`src/rtl/bus_port_buffer.sv`:
```
// Per-port buffer between a device and the bus arbiter: TX FIFO toward the bus,
// RX FIFO capturing bus deliveries addressed to this port.

module bus_port_fifo #(
    parameter int W     = 32,
    parameter int DEPTH = 8
) (
    input  logic                       clk,
    input  logic                       rst,
    input  logic                       wr,
    input  logic [W-1:0]               din,
    input  logic                       rd,
    output logic [W-1:0]               dout,
    output logic [$clog2(DEPTH+1)-1:0] count,
    output logic                       full,
    output logic                       not_empty,
    output logic                       wr_drop
);
    localparam int CW = $clog2(DEPTH + 1);
    localparam int PW = (DEPTH > 1) ? $clog2(DEPTH) : 1;
    localparam logic [CW-1:0] CNT_ONE  = CW'(1);
    localparam logic [CW-1:0] CNT_LAST = CW'(DEPTH - 1);
    localparam logic [PW-1:0] PTR_ONE  = PW'(1);
    localparam logic [PW-1:0] PTR_LAST = PW'(DEPTH - 1);

    typedef enum logic [1:0] {S_EMPTY, S_PARTIAL, S_FULL} state_t;

    state_t        state, state_nxt;
    logic [W-1:0]  mem [0:DEPTH-1];
    logic [PW-1:0] wr_ptr, rd_ptr;
    logic          wr_ok, rd_ok;

    // A write into a full FIFO is accepted only when the head leaves on the same edge.
    assign wr_ok   = wr && (!full || rd);
    assign rd_ok   = rd && not_empty;
    assign wr_drop = wr && full && !rd;
    assign dout    = not_empty ? mem[rd_ptr] : '0;

    always_ff @(posedge clk or posedge rst) begin
        if (rst) begin
            state  <= S_EMPTY;
            count  <= '0;
            wr_ptr <= '0;
            rd_ptr <= '0;
        end else begin
            state <= state_nxt;
            if (wr_ok)
                wr_ptr <= (wr_ptr == PTR_LAST) ? '0 : wr_ptr + PTR_ONE;
            if (rd_ok)
                rd_ptr <= (rd_ptr == PTR_LAST) ? '0 : rd_ptr + PTR_ONE;
            case ({wr_ok, rd_ok})
                2'b10:   count <= count + CNT_ONE;
                2'b01:   count <= count - CNT_ONE;
                default: count <= count;
            endcase
        end
    end

    always_ff @(posedge clk) begin
        if (wr_ok)
            mem[wr_ptr] <= din;
    end

    always_comb begin
        state_nxt = state;
        case (state)
            S_EMPTY: begin
                if (wr_ok)
                    state_nxt = S_PARTIAL;
            end
            S_PARTIAL: begin
                if (wr_ok && !rd_ok && count == CNT_LAST)
                    state_nxt = S_FULL;
                else if (rd_ok && !wr_ok && count == CNT_ONE)
                    state_nxt = S_EMPTY;
            end
            S_FULL: begin
                if (rd_ok && !wr_ok)
                    state_nxt = S_PARTIAL;
            end
            default: state_nxt = S_EMPTY;
        endcase
    end

    always_comb begin
        full      = 1'b0;
        not_empty = 1'b0;
        case (state)
            S_PARTIAL: not_empty = 1'b1;
            S_FULL: begin
                full      = 1'b1;
                not_empty = 1'b1;
            end
            default: ;
        endcase
    end
endmodule

module bus_port_buffer #(
    parameter int pckg_sz   = 32,
    parameter int fifo_size = 8,
    parameter int port_id   = 0
) (
    input  logic                           clk,
    input  logic                           reset,
    input  logic                           dev_wr,
    input  logic [pckg_sz-1:0]             dev_din,
    output logic                           dev_full,
    input  logic                           dev_rd,
    output logic [pckg_sz-1:0]             dev_dout,
    output logic                           dev_valid,
    output logic                           pndng,
    output logic [pckg_sz-1:0]             D_pop,
    input  logic                           pop,
    input  logic                           push,
    input  logic [pckg_sz-1:0]             D_push,
    output logic [$clog2(fifo_size+1)-1:0] tx_count,
    output logic [$clog2(fifo_size+1)-1:0] rx_count,
    output logic [7:0]                     tx_ovf,
    output logic [7:0]                     rx_drop
);
    localparam logic [7:0] PORT_ID = 8'(port_id);

    logic id_match, rx_wr, rx_full, rx_wr_drop, rx_drop_ev;
    logic tx_wr_drop;

    assign id_match   = (D_push[pckg_sz-1 -: 8] == PORT_ID);
    assign rx_wr      = push && id_match;
    assign rx_drop_ev = push && (!id_match || rx_wr_drop);

    bus_port_fifo #(.W(pckg_sz), .DEPTH(fifo_size)) u_tx (
        .clk       (clk),
        .rst       (reset),
        .wr        (dev_wr),
        .din       (dev_din),
        .rd        (pop),
        .dout      (D_pop),
        .count     (tx_count),
        .full      (dev_full),
        .not_empty (pndng),
        .wr_drop   (tx_wr_drop)
    );

    bus_port_fifo #(.W(pckg_sz), .DEPTH(fifo_size)) u_rx (
        .clk       (clk),
        .rst       (reset),
        .wr        (rx_wr),
        .din       (D_push),
        .rd        (dev_rd),
        .dout      (dev_dout),
        .count     (rx_count),
        .full      (rx_full),
        .not_empty (dev_valid),
        .wr_drop   (rx_wr_drop)
    );

    // Drop counters saturate and only reset clears them.
    always_ff @(posedge clk or posedge reset) begin
        if (reset) begin
            tx_ovf  <= '0;
            rx_drop <= '0;
        end else begin
            if (tx_wr_drop && tx_ovf != 8'hFF)
                tx_ovf <= tx_ovf + 8'd1;
            if (rx_drop_ev && rx_drop != 8'hFF)
                rx_drop <= rx_drop + 8'd1;
        end
    end

    logic unused_rx_full;
    assign unused_rx_full = rx_full;
endmodule

```
`config.mk`:
```
export PLATFORM = ihp-sg13g2
export DESIGN_NAME = bus_port_buffer
export DESIGN_NICKNAME = d
export VERILOG_FILES = /design/src/rtl/bus_port_buffer.sv
export SDC_FILE = /design/constraint.sdc
export NUM_CORES = 1
export LEC_CHECK = 0
export ABC_AREA = 1
export ABC_CLOCK_PERIOD_IN_PS = 1210
export BUFFER_PORTS_ARGS = -buffer_cell sg13g2_buf_1
export CORE_MARGIN = 20
export CORE_UTILIZATION = 45
export DETAILED_ROUTE_END_ITERATION = 10
export PLACE_DENSITY = 0.67
export SETUP_SLACK_MARGIN = 0.05
export SLEW_MARGIN = 15
export SYNTH_ARGS = -nofsm -noshare
export SYNTH_HDL_FRONTEND = slang
export SYNTH_SLANG_ARGS = --single-unit
export TNS_END_PERCENT = 100
```
`constraint.sdc`:
```
create_clock -name clk -period 1.21 [get_ports clk]
set_input_delay 0.242 -clock clk [delete_from_list [all_inputs] [get_ports clk]]
set_output_delay 0.242 -clock clk [all_outputs]
set_load 0.02 [all_outputs]
```
`ihp-sg13g2_excerpts/config.mk`:
```
# Some lines of ihp-sg13g2/config.mk
# The design's config.mk overrides what is set with ?=.
export DONT_USE_CELLS += \
sg13g2_lgcp_1 \
sg13g2_sighold \
sg13g2_slgcp_1 \
sg13g2_dfrbp_2
export IO_PLACER_V ?= Metal2
export IO_PLACER_H ?= Metal3
export MIN_ROUTING_LAYER    ?= Metal2
export MAX_ROUTING_LAYER    ?= Metal5
```
`ihp-sg13g2_excerpts/tech.lef`:
```
# Some lines of ihp-sg13g2/lef/sg13g2_tech.lef
LAYER Metal2
  TYPE ROUTING ;
  DIRECTION VERTICAL ;
  PITCH 0.48 ;
  WIDTH 0.20 ;
END Metal2
LAYER Metal3
  TYPE ROUTING ;
  DIRECTION HORIZONTAL ;
  PITCH 0.42 ;
  WIDTH 0.20 ;
END Metal3
LAYER Metal4
  TYPE ROUTING ;
  DIRECTION VERTICAL ;
  PITCH 0.48 ;
  WIDTH 0.20 ;
END Metal4
LAYER Metal5
  TYPE ROUTING ;
  DIRECTION HORIZONTAL ;
  PITCH 0.42 ;
  WIDTH 0.20 ;
END Metal5
# Some lines of ihp-sg13g2/lef/sg13g2_stdcell.lef
SITE CoreSite
  CLASS CORE ;
  SIZE 0.48 BY 3.78 ;
END CoreSite
```
`ihp-sg13g2_excerpts/setRC.tcl`:
```
# Some lines of ihp-sg13g2/setRC.tcl
# Resistance in kohm and capacitance in pF, per um of wire. Final timing uses extracted values instead.
set_layer_rc -layer Metal2 -resistance 2.53519E-03 -capacitance 1.69121E-04
set_layer_rc -layer Metal3 -resistance 1.54329E-03 -capacitance 1.82832E-04
set_layer_rc -layer Metal4 -resistance 6.31424E-04 -capacitance 1.66454E-04
set_layer_rc -layer Metal5 -resistance 6.84051E-04 -capacitance 8.57431E-05
set_wire_rc -signal -resistance 2.07259E-03 -capacitance 1.73072E-04
set_wire_rc -clock -resistance 2.48603E-03 -capacitance 1.44812E-04
```
`ihp-sg13g2_excerpts/cells.lib`:
```
/* Excerpt of the cell library that the flow read, with its values unchanged. Cells: for some kinds
   of gate, the type with the most total area after synthesis of the first run. Some cells of the
   worst setup path after synthesis of the first run are included. Some of that path's arcs have
   their delay table, with only the index points near the path's slews and loads. Where several
   tables fit an arc's edges, the slowest sets its delay; tables that set no delay on this path are
   left out. The other tables are samples, cut to their first index points. Everything else is left
   out. */
/* ihp-sg13g2/lib/sg13g2_stdcell_typ_1p20V_25C.lib */
library (sg13g2_stdcell_typ_1p20V_25C) {
  delay_model : table_lookup;
  capacitive_load_unit (1,pf);
  leakage_power_unit : "1pW";
  time_unit : "1ns";
  voltage_unit : "1V";
  input_threshold_pct_fall : 50;
  input_threshold_pct_rise : 50;
  nom_temperature : 25;
  nom_voltage : 1.2;
  output_threshold_pct_fall : 50;
  output_threshold_pct_rise : 50;
  slew_lower_threshold_pct_fall : 20;
  slew_lower_threshold_pct_rise : 20;
  slew_upper_threshold_pct_fall : 80;
  slew_upper_threshold_pct_rise : 80;
  operating_conditions (sg13g2_stdcell_typ_1p20V_25C) {
    process : 1;
    temperature : 25;
    voltage : 1.2;
  }
  lu_table_template (TIMING_DELAY_7x7ds1) {
    variable_1 : input_net_transition;
    variable_2 : total_output_net_capacitance;
  }
  power_lut_template (passive_POWER_7x1ds1) {
    variable_1 : input_transition_time;
  }
  cell (sg13g2_a21oi_2) {
    area : 14.5152;
    pin (Y) {
      direction : "output";
      function : "!((A1*A2)+B1)";
      max_capacitance : 0.6;
      timing () {
        related_pin : "B1";
        timing_sense : negative_unate;
        timing_type : combinational;
        when : "(A1 * !A2)";
        cell_rise (TIMING_DELAY_7x7ds1) {
          index_1 ("0.0186, 0.0966");
          index_2 ("0.001, 0.0468");
          values ( \
            "0.0401992, 0.177198", \
            "0.0660543, 0.212434" \
          );
        }
      }
    }
    pin (A1) {
      direction : "input";
      capacitance : 0.00581304;
      rise_capacitance : 0.00575811;
      fall_capacitance : 0.00586796;
    }
    pin (A2) {
      direction : "input";
      capacitance : 0.00608028;
      rise_capacitance : 0.00617136;
      fall_capacitance : 0.0059892;
    }
    pin (B1) {
      direction : "input";
      capacitance : 0.00564011;
      rise_capacitance : 0.00578165;
      fall_capacitance : 0.00549856;
    }
  }
  cell (sg13g2_and2_1) {
    area : 9.072;
    pin (X) {
      direction : "output";
      function : "(A*B)";
      max_capacitance : 0.3;
      timing () {
        related_pin : "A";
        timing_sense : positive_unate;
        timing_type : combinational;
        cell_rise (TIMING_DELAY_7x7ds1) {
          index_1 ("0.0186, 0.0966, 0.174");
          index_2 ("0.001, 0.0234");
          values ( \
            "0.0662975, 0.135082", \
            "0.0984872, 0.168245", \
            "0.119611, 0.190195" \
          );
        }
      }
    }
    pin (A) {
      direction : "input";
      capacitance : 0.00254256;
      rise_capacitance : 0.00254437;
      fall_capacitance : 0.00254074;
    }
    pin (B) {
      direction : "input";
      capacitance : 0.00253612;
      rise_capacitance : 0.0025895;
      fall_capacitance : 0.00248274;
    }
  }
  cell (sg13g2_buf_8) {
    area : 23.5872;
    cell_leakage_power : 692.69;
    pin (X) {
      direction : "output";
      function : "A";
      max_capacitance : 2.4;
      timing () {
        related_pin : "A";
        timing_sense : positive_unate;
        timing_type : combinational;
        cell_rise (TIMING_DELAY_7x7ds1) {
          index_1 ("0.0186, 0.0966");
          index_2 ("0.001, 0.1872, 0.312");
          values ( \
            "0.0558704, 0.128711, 0.172578", \
            "0.0936785, 0.167695, 0.211413" \
          );
        }
      }
    }
    pin (A) {
      direction : "input";
      capacitance : 0.00856578;
      rise_capacitance : 0.00870885;
      fall_capacitance : 0.00842272;
    }
  }
  cell (sg13g2_dfrbpq_1) {
    area : 48.9888;
    cell_leakage_power : 510.516;
    pin (Q) {
      direction : "output";
      function : "IQ";
      max_capacitance : 0.3;
    }
    pin (CLK) {
      direction : "input";
      capacitance : 0.00276968;
      rise_capacitance : 0.00296935;
      fall_capacitance : 0.00253673;
      internal_power () {
        rise_power (passive_POWER_7x1ds1) {
          index_1 ("0.0186, 0.0966, 0.174");
          values ( \
            "0.0110468, 0.0106605, 0.0106869" \
          );
        }
      }
    }
    pin (D) {
      direction : "input";
      capacitance : 0.00141962;
      rise_capacitance : 0.00140953;
      fall_capacitance : 0.00142972;
    }
    pin (RESET_B) {
      direction : "input";
      capacitance : 0.00508666;
      rise_capacitance : 0.00509659;
      fall_capacitance : 0.00507838;
    }
    ff (IQ,IQN) {
      clear : "RESET_B'";
      clocked_on : "CLK";
      next_state : "D";
    }
  }
  cell (sg13g2_nand2_1) {
    area : 7.2576;
    cell_leakage_power : 81.2456;
    pin (Y) {
      direction : "output";
      function : "!(A*B)";
      max_capacitance : 0.3;
    }
    pin (A) {
      direction : "input";
      capacitance : 0.00288593;
      rise_capacitance : 0.00292764;
      fall_capacitance : 0.00284422;
    }
    pin (B) {
      direction : "input";
      capacitance : 0.00297812;
      rise_capacitance : 0.00309603;
      fall_capacitance : 0.0028602;
    }
  }
  cell (sg13g2_nand2_2) {
    area : 10.8864;
    pin (Y) {
      direction : "output";
      function : "!(A*B)";
      max_capacitance : 0.6;
      timing () {
        related_pin : "B";
        timing_sense : negative_unate;
        timing_type : combinational;
        cell_fall (TIMING_DELAY_7x7ds1) {
          index_1 ("0.0186, 0.0966");
          index_2 ("0.001, 0.0468");
          values ( \
            "0.0335398, 0.133185", \
            "0.0573555, 0.170153" \
          );
        }
      }
    }
    pin (A) {
      direction : "input";
      capacitance : 0.00559162;
      rise_capacitance : 0.00568422;
      fall_capacitance : 0.00549903;
    }
    pin (B) {
      direction : "input";
      capacitance : 0.00571313;
      rise_capacitance : 0.00595231;
      fall_capacitance : 0.00547395;
    }
  }
  cell (sg13g2_nor2_2) {
    area : 10.8864;
    pin (Y) {
      direction : "output";
      function : "!(A+B)";
      max_capacitance : 0.3;
      timing () {
        related_pin : "B";
        timing_sense : negative_unate;
        timing_type : combinational;
        cell_rise (TIMING_DELAY_7x7ds1) {
          index_1 ("0.0186, 0.0966");
          index_2 ("0.001, 0.0234");
          values ( \
            "0.0310609, 0.0993172", \
            "0.0515849, 0.133242" \
          );
        }
      }
    }
    pin (A) {
      direction : "input";
      capacitance : 0.00580332;
      rise_capacitance : 0.0057576;
      fall_capacitance : 0.00584904;
    }
    pin (B) {
      direction : "input";
      capacitance : 0.00560432;
      rise_capacitance : 0.00575112;
      fall_capacitance : 0.00545751;
    }
  }
  cell (sg13g2_o21ai_1) {
    area : 9.072;
    cell_leakage_power : 126.64;
    pin (Y) {
      direction : "output";
      function : "!((A1+A2)*B1)";
      max_capacitance : 0.3;
    }
    pin (A1) {
      direction : "input";
      capacitance : 0.00337155;
      rise_capacitance : 0.00346418;
      fall_capacitance : 0.00327892;
    }
    pin (A2) {
      direction : "input";
      capacitance : 0.0033406;
      rise_capacitance : 0.00352754;
      fall_capacitance : 0.00315366;
    }
    pin (B1) {
      direction : "input";
      capacitance : 0.00320963;
      rise_capacitance : 0.00329962;
      fall_capacitance : 0.00311964;
    }
  }
}
```
== The excerpt's cells in the synthesized netlist of the first run ==
{| class="wikitable"
|+ Instances and area
! cell type !! number !! area of all instances (µm²)
|-
| dfrbpq_1 || 552 || 27041.8
|-
| o21ai_1 || 429 || 3891.9
|-
| nand2_1 || 489 || 3549.0
|-
| buf_8 || 42 || 990.7
|-
| a21oi_2 || 26 || 377.4
|-
| nor2_2 || 31 || 337.5
|-
| nand2_2 || 7 || 76.2
|-
| and2_1 || 1 || 9.1
|-
| types not in the excerpt (24) || 1175 || 11117.2
|-
| total || 2752 || 47390.7
|}

== Cell delays on the worst setup path before layout of the first run ==
Ideal clock, no wire load.

* Path kind: input to register
* Arrival at the input port: 0.2420 ns

{| class="wikitable"
|+ Arcs
! cell type !! pins !! transitions !! slew at the input (ns) !! load (pF) !! arc delay (ns) !! arrival at the output (ns)
|-
| nor2_1 || A->Y || fall->rise || 0.0000 || 0.0025 || 0.0452 || 0.2872
|-
| and2_1 || A->X || rise->rise || 0.0375 || 0.0027 || 0.0792 || 0.3664
|-
| buf_2 || A->X || rise->rise || 0.0258 || 0.0122 || 0.0766 || 0.4431
|-
| nand2_2 || B->Y || rise->fall || 0.0369 || 0.0084 || 0.0556 || 0.4987
|-
| nor2b_2 || A->Y || fall->rise || 0.0459 || 0.0084 || 0.0609 || 0.5596
|-
| nand3_1 || A->Y || rise->fall || 0.0572 || 0.0036 || 0.0727 || 0.6323
|-
| buf_4 || A->X || fall->fall || 0.0605 || 0.0160 || 0.0930 || 0.7254
|-
| nor2_2 || B->Y || fall->rise || 0.0286 || 0.0174 || 0.0850 || 0.8104
|-
| buf_8 || A->X || rise->rise || 0.0916 || 0.0787 || 0.1221 || 0.9325
|-
| buf_16 || A->X || rise->rise || 0.0543 || 0.0575 || 0.0845 || 1.0170
|-
| nor2_2 || B->Y || rise->fall || 0.0297 || 0.0055 || 0.0286 || 1.0456
|-
| a21oi_2 || B1->Y || fall->rise || 0.0253 || 0.0014 || 0.0437 || 1.0892
|}

* Arrival time: 1.0892 ns
* Data required time: 1.0900 ns
* Slack: 0.0008 ns

==> summary.txt, run 1 <==
Cells and area
  • Post-layout util: 65.44%
  • Post-route insts no fill: 3835
  • Nets: just under 4000
  • Antenna fix cells: 0
  • Ratio of cells with drive above 1 in the final layout: 22.95%
  • Area grow syn2layout: 43.74%

Timing
  • Final setup skew: 0.01548 ns
  • Final Setup Violations: 505
  • Fin. max-slew vios: 0
  • Fin Hold WS: around 0.22 ns
  • Max-slew headroom: ~90%
  • Crit path time final: 1.681 ns
  • Tcrit/Tclk final: 138.9%
  • F_max: 595.0 MHz
  • Worst setup margin: -0.4708 ns
  • RSZ-0062 raised after global routing: true
  • Final Hold Fails: 0
  • Worst-Margin Slew: 0.2964 ns
  • Max-fanout violation count: 1

Floorplan
  • I/O pin count: 161
  • Die Span X: between 300 and 400 microns
  • Starting Density: a little under half
  • Rows: 85
  • DIE HEIGHT: 364.5 microns
  • Core Region: 104100 sq um
  • Total die area: 132900 sq um
  • N_taps: 0

Setup path
  • CP Class: reg2out
  • Crit-path slowest cell: dfrbpq_2
  • CP arrival: 1.44 ns
  • Crit path from: u_tx.rd_ptr[0]
  • Reg-to-Reg Start: u_rx.state[1]
  • CP Max Fanout: 8
  • Max incr delay on CP: 0.18 ns
  • Crit path cell chain: buf_8 -> buf_16 -> nor2_2 -> buf_8 -> buf_16 -> buf_1 -> a22oi_1 -> nand3_1 -> and3_2 -> buf_8
  • Reg2reg end: u_rx.mem[2][10]
  • Crit path top cell by count: buf_8
  • Crit end category: primary output
  • Data required time of the critical path: between 0.9 and 1 ns
  • Worst r2r path cells: 13
  • CP Launch Type: flip-flop
  • R2R Setup Slk: -0.22 ns

Drt
  • Routed length per instance: 26.61 microns
  • Final wirelength: 102100 microns
  • Routed vias: between 20000 and 25000
  • Starting DRT DRC Count: 1046
  • First-pass iteration count of the detailed router: 4
  • DR vias/cell: 5.605
  • Antenna viol nets, final: 0
  • Detailed-route DRC error count: 0

Synthesis
  • Main area contributors after synthesis: dfrbpq_1 (57%), o21ai_1 (8.2%), nand2_1 (7.5%), nand3_1 (4.8%), nand2b_1 (4.3%)
  • Sequential area share after synthesis: 57.06%
  • Synth top area share: 57.06%
  • Most frequent cells after synthesis: dfrbpq_1 (552), nand2_1 (489), o21ai_1 (429)
  • Synth Cell Area: 47390 sq um
  • Gate Count Post-Synth: 2752
  • Most common cell in the netlist: dfrbpq_1
  • Post-synthesis register bit count: 552
  • Mean Syn Cell Area: 17.22 sq um
  • Netlist cell types: 32
  • Top FF cell, synth: dfrbpq_1
  • Synth area leader: dfrbpq_1
  • Number of synthesis warnings: 1

Run
  • Max-Cap Viols: 0

GRT
  • Global route overflow: 0
  • First-pass GRT wire length: ~150000 microns
  • Initial antenna violation count: 0
  • Gr usage total: 9.491%
  • Vias in the first global route: 22030
  • Pin count of the biggest net entering global routing: 17

Outcome
  • Status: finished with violations
  • Violated checks: max-fanout violations, negative setup slack

Min path
  • Min-Delay Path Class: in2async

Placement
  • Placed cells: 3630
  • Setup WS pre-CTS: -0.2814 ns
  • Dpl hpwl: roughly 70000 microns
  • Input/output buffers: 160
  • GP Congestion: about 0.50

CTS
  • Clk slew on worst S/H paths: 0.02 ns
  • CTS Buffer Depth: 3
  • Clk root buf: buf_16
  • CTS sink cnt: 552
  • Clock latency on the worst-skew pair: around 0.34 ns
  • H-tree lvl count: 4
  • CTS tree: done
  • CTS buffer count: 86
  • Cts hold-fix bufs: 0

Pwr
  • Peak supply drop: ~35 mV
  • Pwr dens: about 1100 nW/um^2
  • Leak: 2935 nW
==> worst max-delay path: cells and delay by family, from the launching register on <==
kind                   cells  cell delay (ns)
and+or+nand+nor            3             0.28
buffers and inverters      6             0.52
DFF                        1             0.18
AOI/OAI and AO/OA          1             0.09
==> logic make-up after synthesis <==
family                 share of synthesized area [%]
AO/OA/AOI/OAI                                  12.73
XOR/XNOR                                      0.8270
buffers and inverters                          7.646
flip-flops                                     57.06
other                                        0.01531
AND/OR/NAND/NOR                                21.72
==> metrics by stage <==
step	instance area [sq um]	power [mW]	TNS (ns)
floorplan	51350	41.73	0
global placement	55990	49.80	-61.38
detailed placement	55990	50.08	-70.05
CTS	63720	70.78	-45.62
global route	68130	76.84	-117.19
finish	68130	73.91	-62.69
==> cells in the final DEF (no fill, tap or decap), types with 15 or more instances in the layout <==
cell / count
a21oi_1: 48
a21oi_2: 67
a22oi_1: 86
and3_1: 35
and3_2: 31
buf_1: 239
buf_16: 246
buf_2: 54
buf_4: 33
buf_8: 216
dfrbpq_1: 547
inv_1: 99
nand2_1: 379
nand2_2: 117
nand2b_1: 226
nand3_1: 252
nor2_1: 24
nor2_2: 76
nor2b_1: 42
nor2b_2: 15
o21ai_1: 429
tiehi: 512
xnor2_1: 21
==> worst max path at each step <==
stage	to	slack, ns	depth (start not counted)
after global routing	D_pop[4]	-0.60	10
after detailed placement	u_rx.mem[1][28]	-0.28	13
final	D_pop[21]	-0.47	10
after floorplan	u_rx.mem[7][10]	0.008	12
after global placement	dev_dout[24]	-0.28	7
after CTS	D_pop[14]	-0.48	10
==> metal layers <==
| layer | vias to the layer above | GRT usage (%) | wire length, microns |
|---|---|---|---|
| Metal1 | 11310 | - | - |
| Metal2 | 9800 | 21.90 | 53840 |
| Metal3 | 381 | 16.43 | 46090 |
| Metal4 | 0 | 0.1370 | 2131 |
| Metal5 | - | 0 | 0 |
==> where the power goes <==
part / internal [mW] / total, mW / switching (mW)
Sequential: 30.5 / 32.1 / 1.58
Combinational: 13.6 / 24.5 / 10.9
Clock: 11.6 / 17.4 / 5.73
Total: 55.7 / 73.9 / 18.2
==> timing repair <==
action,CTS,global route
setup endpoints to repair,557,604
setup buffers,81,66
cloned,0,0
gates resized for setup,355,441
pin swaps,68,103
==> state kept, by name, indices dropped and copies added (netlist names) <==
register,cells
rx_drop,8
u_tx.rd_ptr,3
u_tx.mem,256
u_rx.wr_ptr,3
u_rx.state,2
u_rx.rd_ptr,3
u_rx.count,4
u_tx.count,4
u_tx.state,2
tx_ovf,8
u_tx.wr_ptr,3
u_rx.mem,256
==> area by class of cell <==
class / count / area (sq um)
Tie cell: 512 / 3716
Clock buffer: 97 / 4400
Sequential cell: 552 / 27050
Multi-Input combinational cell: 1867 / 17550
Inverter: 116 / 847.3
Timing Repair Buffer: 691 / 14560
Fill cell: 4740 / 35980
Power figures use the tool's default switching activity.
==> inputs of run 2 (changes only) <==
CELL_PAD_IN_SITES_DETAIL_PLACEMENT = 2   (was not set)
CELL_PAD_IN_SITES_GLOBAL_PLACEMENT = 2   (was not set)
CORE_UTILIZATION = 37   (was 45)
MAX_ROUTING_LAYER = Metal4   (was not set)
PLACE_DENSITY = not set   (was 0.67)
PLACE_DENSITY_LB_ADDON = 0.1   (was not set)
==> run 2 against run 1 <==
  * The run still ends with max-fanout violations, negative setup slack unresolved
  * First-iteration DRC count down 13%
  * Via count up 0.54%
  * Worst hold slack improved by 0.017 ns
  * Clock power hardly changed
  * Clock-buffer cell count unchanged
  * Clock skew fell by 0.0057 ns
  * Sequential share of layout area grew 1.9 points
  * Sequential cell count unchanged
  * Combinational power fell by 2%
  * Global-route usage grew 3.7 points
==> summary.txt, run 2 (synthesized netlist as in run 1, its figures left out) <==
Min path
  • Min-Delay Path Class: in2reg
  • Worst hold path endpoint: u_tx.mem[2][22]
  • Hold Path Stages: 3
  • Hold Startpoint: dev_din[22]

CTS
  • Clock latency on the worst-skew pair: 0.34 ns (about the same)
  • H-tree lvl count: 4 (unchanged)
  • CTS Buffer Depth: 3 (unchanged)
  • Clk slew on worst S/H paths: 0.03 ns (about the same)
  • Cts hold-fix bufs: 0 (unchanged)
  • Clk root buf: buf_16
  • CTS sink cnt: 552 (unchanged)
  • CTS tree: done
  • CTS buffer count: 86 (unchanged)

Setup path
  • R2R Setup Slk: -0.20 ns (+0.02 ns)
  • Crit end category: primary output
  • Data required time of the critical path: 0.97 ns (about the same)
  • Kind of cell adding the most delay to the critical path: simple AND/OR/NAND/NOR gates
  • Reg2reg end: u_rx.mem[4][23]
  • Reg-to-Reg Start: u_rx.state[1]
  • CP Launch Type: flip-flop
  • CP Max Fanout: 7 (-1)
  • CP arrival: 1.45 ns (about the same)
  • Worst r2r path cells: 13 (unchanged)
  • Max incr delay on CP: 0.23 ns (+0.05 ns)
  • Crit path buffers/inverters: 5 (-1)
  • Crit-path slowest cell: dfrbpq_2
  • Crit path cell chain: buf_1 -> inv_2 -> buf_8 -> buf_1 -> nand2b_1 -> nand3_1 -> nand3_1 -> and3_2 -> buf_8
  • CP Class: reg2out

Drt
  • Metal2 Wirelength: 71270 microns (+32%)
  • First-pass iteration count of the detailed router: 4 (unchanged)
  • Antenna viol nets, final: 0 (unchanged)
  • Metal4 routed WL: 1183 microns (-44%)
  • DR vias/cell: 5.673 (+1.2%)
  • Starting DRT DRC Count: 906 (-13%)
  • Final wirelength: 119600 microns (+17%)
  • Detailed-route DRC error count: 0 (unchanged)
  • Routed length per instance: 31.41 microns (+18%)
  • Routed wire length on Metal3: 47190 microns (+2.4%)
  • Routed vias: 21610 (+0.54%)

Timing
  • Worst-Margin Slew: 0.2745 ns (-0.02193 ns)
  • Max-slew headroom: 89.05% (+0.87 points)
  • RSZ-0062 raised after global routing: true
  • Tcrit/Tclk final: 139.5% (+0.57 points)
  • Worst setup margin: -0.4776 ns (-0.006854 ns)
  • Final setup skew: 0.009761 ns (-0.005719 ns)
  • Crit path time final: 1.688 ns (+0.006854 ns)
  • Final Hold Fails: 0 (unchanged)
  • Final Setup Violations: 483 (-4.4%)
  • Fin. max-slew vios: 0 (unchanged)
  • Max-fanout violation count: 1 (unchanged)
  • F_max: 592.5 MHz (-0.41%)

Cells and area
  • Fillers: 7551 (+59%)
  • Nets: 3869 (-0.69%)
  • Regs by FF count: u_rx.mem: 256 flops, u_tx.mem: 256 flops
  • Area grow syn2layout: 37.28%
  • Commonest non-fill, non-tap cell in the layout: dfrbpq_1
  • Ratio of cells with drive above 1 in the final layout: 19.88% (-3.1 points)
  • Design area: 65060 sq um (-4.5%)
  • Post-layout util: 51.75% (-14 points)
  • Post-route insts no fill: 3809 (-0.68%)
  • Most frequent cells in the layout: dfrbpq_1 (544), tiehi (512), nand2_1 (442), o21ai_1 (429), nand3_1 (252)

Pwr
  • Reg power frac: 43.6% (+0.2 points)
  • Internal: 54.91 mW (-1.4%)
  • Pwr dens: 1133 nW/um^2 (+4.5%)
  • Combinational share of power: 32.7% (-0.4 points)
  • Net Sw Frac: 25.52% (+0.88 points)
  • Peak supply drop: 32.98 mV (-6.7%)
  • Clock power frac: 23.7% (+0.2 points)
  • Leak: 4270 nW (+46%)
  • Sw power: 18.82 mW (+3.3%)

GRT
  • Vias in the first global route: 23870 (+8.3%)
  • Initial antenna violation count: 1 (+1)
  • Gr usage total: 13.17% (+3.7 points)
  • Pin count of the biggest net entering global routing: 17 (unchanged)
  • Global route overflow: 0 (unchanged)
  • First-pass GRT wire length: 179300 microns (+19%)

Floorplan
  • Core Region: 125700 sq um (+21%)
  • Rows: 93 (+9.4%)
  • I/O pin count: 161 (unchanged)
  • Total die area: 158300 sq um (+19%)
  • N_taps: 0 (unchanged)
  • DIE HEIGHT: 397.9 microns (+9.2%)
  • Die Span X: 397.9 microns (+9.2%)
  • Starting Density: 37.70% (-7.8 points)

Placement
  • Dpl hpwl: 87440 microns (+25%)
  • Placed cells: 3634 (+0.11%)
  • Dpl cell area: 55380 sq um (-1.1%)
  • GP Congestion: 0.6062 (+22%)
  • Input/output buffers: 160 (unchanged)

Run
  • Max-Cap Viols: 0 (unchanged)

Outcome
  • Status: finished with violations
  • Violated checks: max-fanout violations, negative setup slack
## run 2: repair_timing
item | CTS | global route
setup buffers | 37 | 55
pin swaps | 74 | 126
resized for setup | 334 | 251
hold endpoints to repair | 0 | 0
endpoints found under the setup margin | 586 | 610
## run 2: final cells by class
class / instances / area (sq um) / area share [%]
Antenna cell: 1 / 5.443 / 0.008366
Clock buffer: 97 / 4400 / 6.763
Inverter: 116 / 702.2 / 1.079
Multi-Input combinational cell: 1867 / 17160 / 26.37
Sequential cell: 552 / 27060 / 41.59
Tie cell: 512 / 3716 / 5.711
Timing Repair Buffer: 664 / 12030 / 18.48
## run 2: through the flow
step	hold slack [ns]	total power [mW]	TNS [ns]	worst slack (ns)
6_report	0.2348	73.73	-63.71	-0.4776
3_5_place_dp	0.2674	50.39	-115.50	-0.4346
2_1_floorplan	0.2540	41.73	0	0.007862
3_3_place_gp	0.2645	49.55	-97.12	-0.3722
4_1_cts	0.1653	71.73	-47.59	-0.5007
5_1_grt	0.1829	77.03	-124.53	-0.6149
## run 2: worst register-to-register path, delay by kind of cell (launching register included)
kind	cells	stage delay, ns
AOI/OAI and AO/OA	1	0.06
and+or+nand+nor	6	0.47
DFF	1	0.20
buffers and inverters	6	0.54
## run 2: worst max-delay path by stage
stage,endpoint,from,cells past startpoint
2_1_floorplan,u_rx.mem[7][10],D_push[24],12
3_3_place_gp,u_rx.mem[4][1],D_push[24],12
3_5_place_dp,u_rx.mem[4][3],D_push[26],12
4_1_cts,D_pop[14],u_tx.rd_ptr[0],9
5_1_grt,D_pop[2],u_tx.rd_ptr[1],10
6_report,dev_dout[4],u_rx.rd_ptr[0],9
## run 2: power by group through the flow
stage               logic, mW  clock network [mW]  registers (mW)
global placement         17.5                   0            32.1
CTS                      21.9                17.7            32.1
finish                   24.1                17.5            32.1
global route             26.2                18.4            32.4
detailed placement       18.2                   0            32.2
floorplan                10.0                   0            31.7
## run 2: routing by layer
layer   part of all wire [%]  vias up  GRT usage (%)
Metal1                     -    11250              -
Metal2                    60    10210          25.22
Metal3                    39      153          13.98
Metal4                  0.99        0        0.09766
Metal5                     0        -              -
==> inputs of run 3 (changes only) <==
PLACE_DENSITY = 0.87   (was not set)
PLACE_DENSITY_LB_ADDON = not set   (was 0.1)
==> run 3 against run 2 <==
  * The run still ends with max-fanout violations, negative setup slack unresolved
  * Die area unchanged
  * Setup slack got worse by 0.10 ns
  * Power is 7.4% higher
  * Worst hold slack got worse by 0.013 ns
  * Sequential cell count did not move
  * Core utilization increased by 3.2 points
  * Non-clock buffer count is 74 higher
  * Maximum frequency shrank 5.8%
  * Largest power group unchanged
  * Highest routed layer unchanged
==> summary.txt, run 3 (synthesized netlist as in run 1, its figures left out) <==
Floorplan
  • DIE HEIGHT: 397.9 microns (unchanged)
  • Starting Density: 37.70% (unchanged)
  • Total die area: 158300 sq um (unchanged)
  • N_taps: 0 (unchanged)
  • Core Region: 125700 sq um (unchanged)
  • Die Span X: 397.9 microns (unchanged)
  • I/O pin count: 161 (unchanged)
  • Rows: 93 (unchanged)

Placement
  • GP Congestion: 0.6253 (+3.2%)
  • Dpl hpwl: 84990 microns (-2.8%)
  • Dpl cell area: 55220 sq um (-0.28%)
  • Input/output buffers: 160 (unchanged)

Timing
  • Worst-Margin Slew: 0.3744 ns (+0.09993 ns)
  • Final Setup Violations: 606 (+25%)
  • TNS Setup: -146.97 ns (-83.26 ns)
  • Final Hold Fails: 0 (unchanged)
  • Max-fanout violation count: 1 (unchanged)
  • Final setup skew: 0.01609 ns (+0.006327 ns)
  • F_max: 558.0 MHz (-5.8%)
  • Max-slew headroom: 85.07% (-4.0 points)
  • Fin Hold WS: 0.2216 ns (-0.01327 ns)
  • Fin. max-slew vios: 0 (unchanged)
  • RSZ-0062 raised after global routing: true
  • Worst setup margin: -0.5821 ns (-0.1045 ns)
  • Crit path time final: 1.792 ns (+0.1045 ns)
  • Tcrit/Tclk final: 148.1% (+8.6 points)

Setup path
  • Crit-path slowest cell: dfrbpq_1
  • CP arrival: 1.55 ns (+0.10 ns)
  • Data required time of the critical path: 0.97 ns (about the same)
  • Crit path cell chain: inv_2 -> buf_1 -> a21oi_1 -> nand3_1 -> and3_2 -> buf_8
  • Worst r2r path cells: 12 (-1)
  • Kind of cell adding the most delay to the critical path: buffers and inverters
  • Max incr delay on CP: 0.22 ns (about the same)
  • Reg-to-Reg Start: u_rx.state[1]
  • CP Launch Type: flip-flop
  • Crit path buffers/inverters: 3 (-2)
  • Reg2reg end: u_rx.mem[2][8]
  • R2R Setup Slk: -0.40 ns (-0.20 ns)
  • Crit end category: primary output
  • WP depth: 6 (-3)
  • CP Class: reg2out
  • CP Max Fanout: 5 (-2)

Cells and area
  • Antenna fix cells: 0 (-1)
  • Commonest non-fill, non-tap cell in the layout: dfrbpq_1
  • Area grow syn2layout: 45.85%
  • Regs by FF count: u_rx.mem: 256 flops, u_tx.mem: 256 flops
  • Ratio of cells with drive above 1 in the final layout: 25.06% (+5.2 points)
  • Most frequent cells in the layout: dfrbpq_1 (543), tiehi (512), o21ai_1 (429), nand2_1 (349), nand3_1 (252)
  • Nets: 3943 (+1.9%)
  • Design area: 69130 sq um (+6.2%)

Drt
  • Detailed-route DRC error count: 0 (unchanged)
  • Final wirelength: 191800 microns (+60%)
  • First-pass iteration count of the detailed router: 5 (+1)
  • Routed vias: 26720 (+24%)
  • Routed length per instance: 49.42 microns (+57%)
  • DR vias/cell: 6.882 (+21%)
  • Starting DRT DRC Count: 2489 (+170%)
  • Antenna viol nets, final: 0 (unchanged)

Pwr
  • Tot Pwr: 79.16 mW (+7.4%)
  • Peak supply drop: 78.74 mV (+140%)
  • Pwr dens: 1145 nW/um^2 (+1.0%)
  • Leak: 4175 nW (-2.2%)

CTS
  • H-tree lvl count: 4 (unchanged)
  • CTS buffer count: 86 (unchanged)
  • CTS tree: done
  • CTS Buffer Depth: 3 (unchanged)
  • CTS sink cnt: 552 (unchanged)
  • Clk root buf: buf_16
  • Clk slew on worst S/H paths: 0.03 ns (about the same)
  • Clock latency on the worst-skew pair: 0.35 ns (about the same)

GRT
  • First-pass GRT wire length: 232600 microns (+30%)
  • Initial antenna violation count: 0 (-1)
  • Gr usage total: 17.72% (+4.6 points)
  • Global route overflow: 0 (unchanged)
  • Vias in the first global route: 26320 (+10%)
  • Pin count of the biggest net entering global routing: 17 (unchanged)

Outcome
  • Status: finished with violations
  • Violated checks: max-fanout violations, negative setup slack

Min path
  • Hold Startpoint: dev_din[11]
  • Worst hold path endpoint: u_tx.mem[3][11]
  • Hold Path Stages: 3 (unchanged)
  • Min-Delay Path Class: in2reg

Run
  • Max-Cap Viols: 0 (unchanged)
==> run 3: timing repair <==
action / 4_1_cts / 5_1_grt
pin swaps: 98 / 110
gates resized for setup: 465 / 490
endpoints found under the setup margin: 591 / 614
hold buffers: 0 / 0
hold endpoints to repair: 0 / 0
setup buffers: 82 / 129
==> run 3: worst max-delay path by stage <==
stage | startpoint | end | slack [ns]
2_1_floorplan | D_push[24] | u_rx.mem[7][10] | 0.008
3_3_place_gp | D_push[28] | u_rx.mem[3][12] | -0.33
3_5_place_dp | D_push[28] | u_rx.mem[3][12] | -0.43
4_1_cts | u_tx.rd_ptr[0] | D_pop[3] | -0.51
5_1_grt | u_tx.rd_ptr[0] | D_pop[11] | -0.74
6_report | u_rx.rd_ptr[2] | dev_dout[19] | -0.58
==> run 3: area by class of cell <==
type	instances	area, sq um
repair buffers	738	15440
flip-flops and latches	552	27060
multi-input cells	1867	17680
inverters	116	834.6
clock buffers	97	4400
fillers	7118	56590
tie cells	512	3716
==> run 3: through the flow <==
step | setup WS (ns) | instances | util, %
2_1_floorplan | 0.007862 | 3263 | -
3_3_place_gp | -0.3346 | 3617 | 43.92
3_5_place_dp | -0.4250 | 3619 | 43.93
4_1_cts | -0.5052 | 3796 | 50.90
5_1_grt | -0.7424 | 3882 | 54.99
6_report | -0.5821 | 3882 | 54.99
==> run 3: report_power, final <==
| group | switching [mW] | internal (mW) |
|---|---|---|
| sequential | 2.33 | 30.5 |
| combinational | 14.5 | 13.4 |
| clock | 6.81 | 11.7 |
| total | 23.6 | 55.5 |
==> run 3: tightest hold or removal path, delay by kind of cell <==
| family | cells | cell delay (ns) |
|---|---|---|
| AOI/OAI and AO/OA | 1 | 0.10 |
| buffers and inverters | 2 | 0.19 |
==> run 3: layer usage <==
layer	routed length (microns)	global-route usage, %	up-vias
Metal5	0	-	-
Metal2	102400	34.25	13880
Metal3	72690	17.85	1436
Metal4	16710	1.035	0
Metal1	-	-	11400
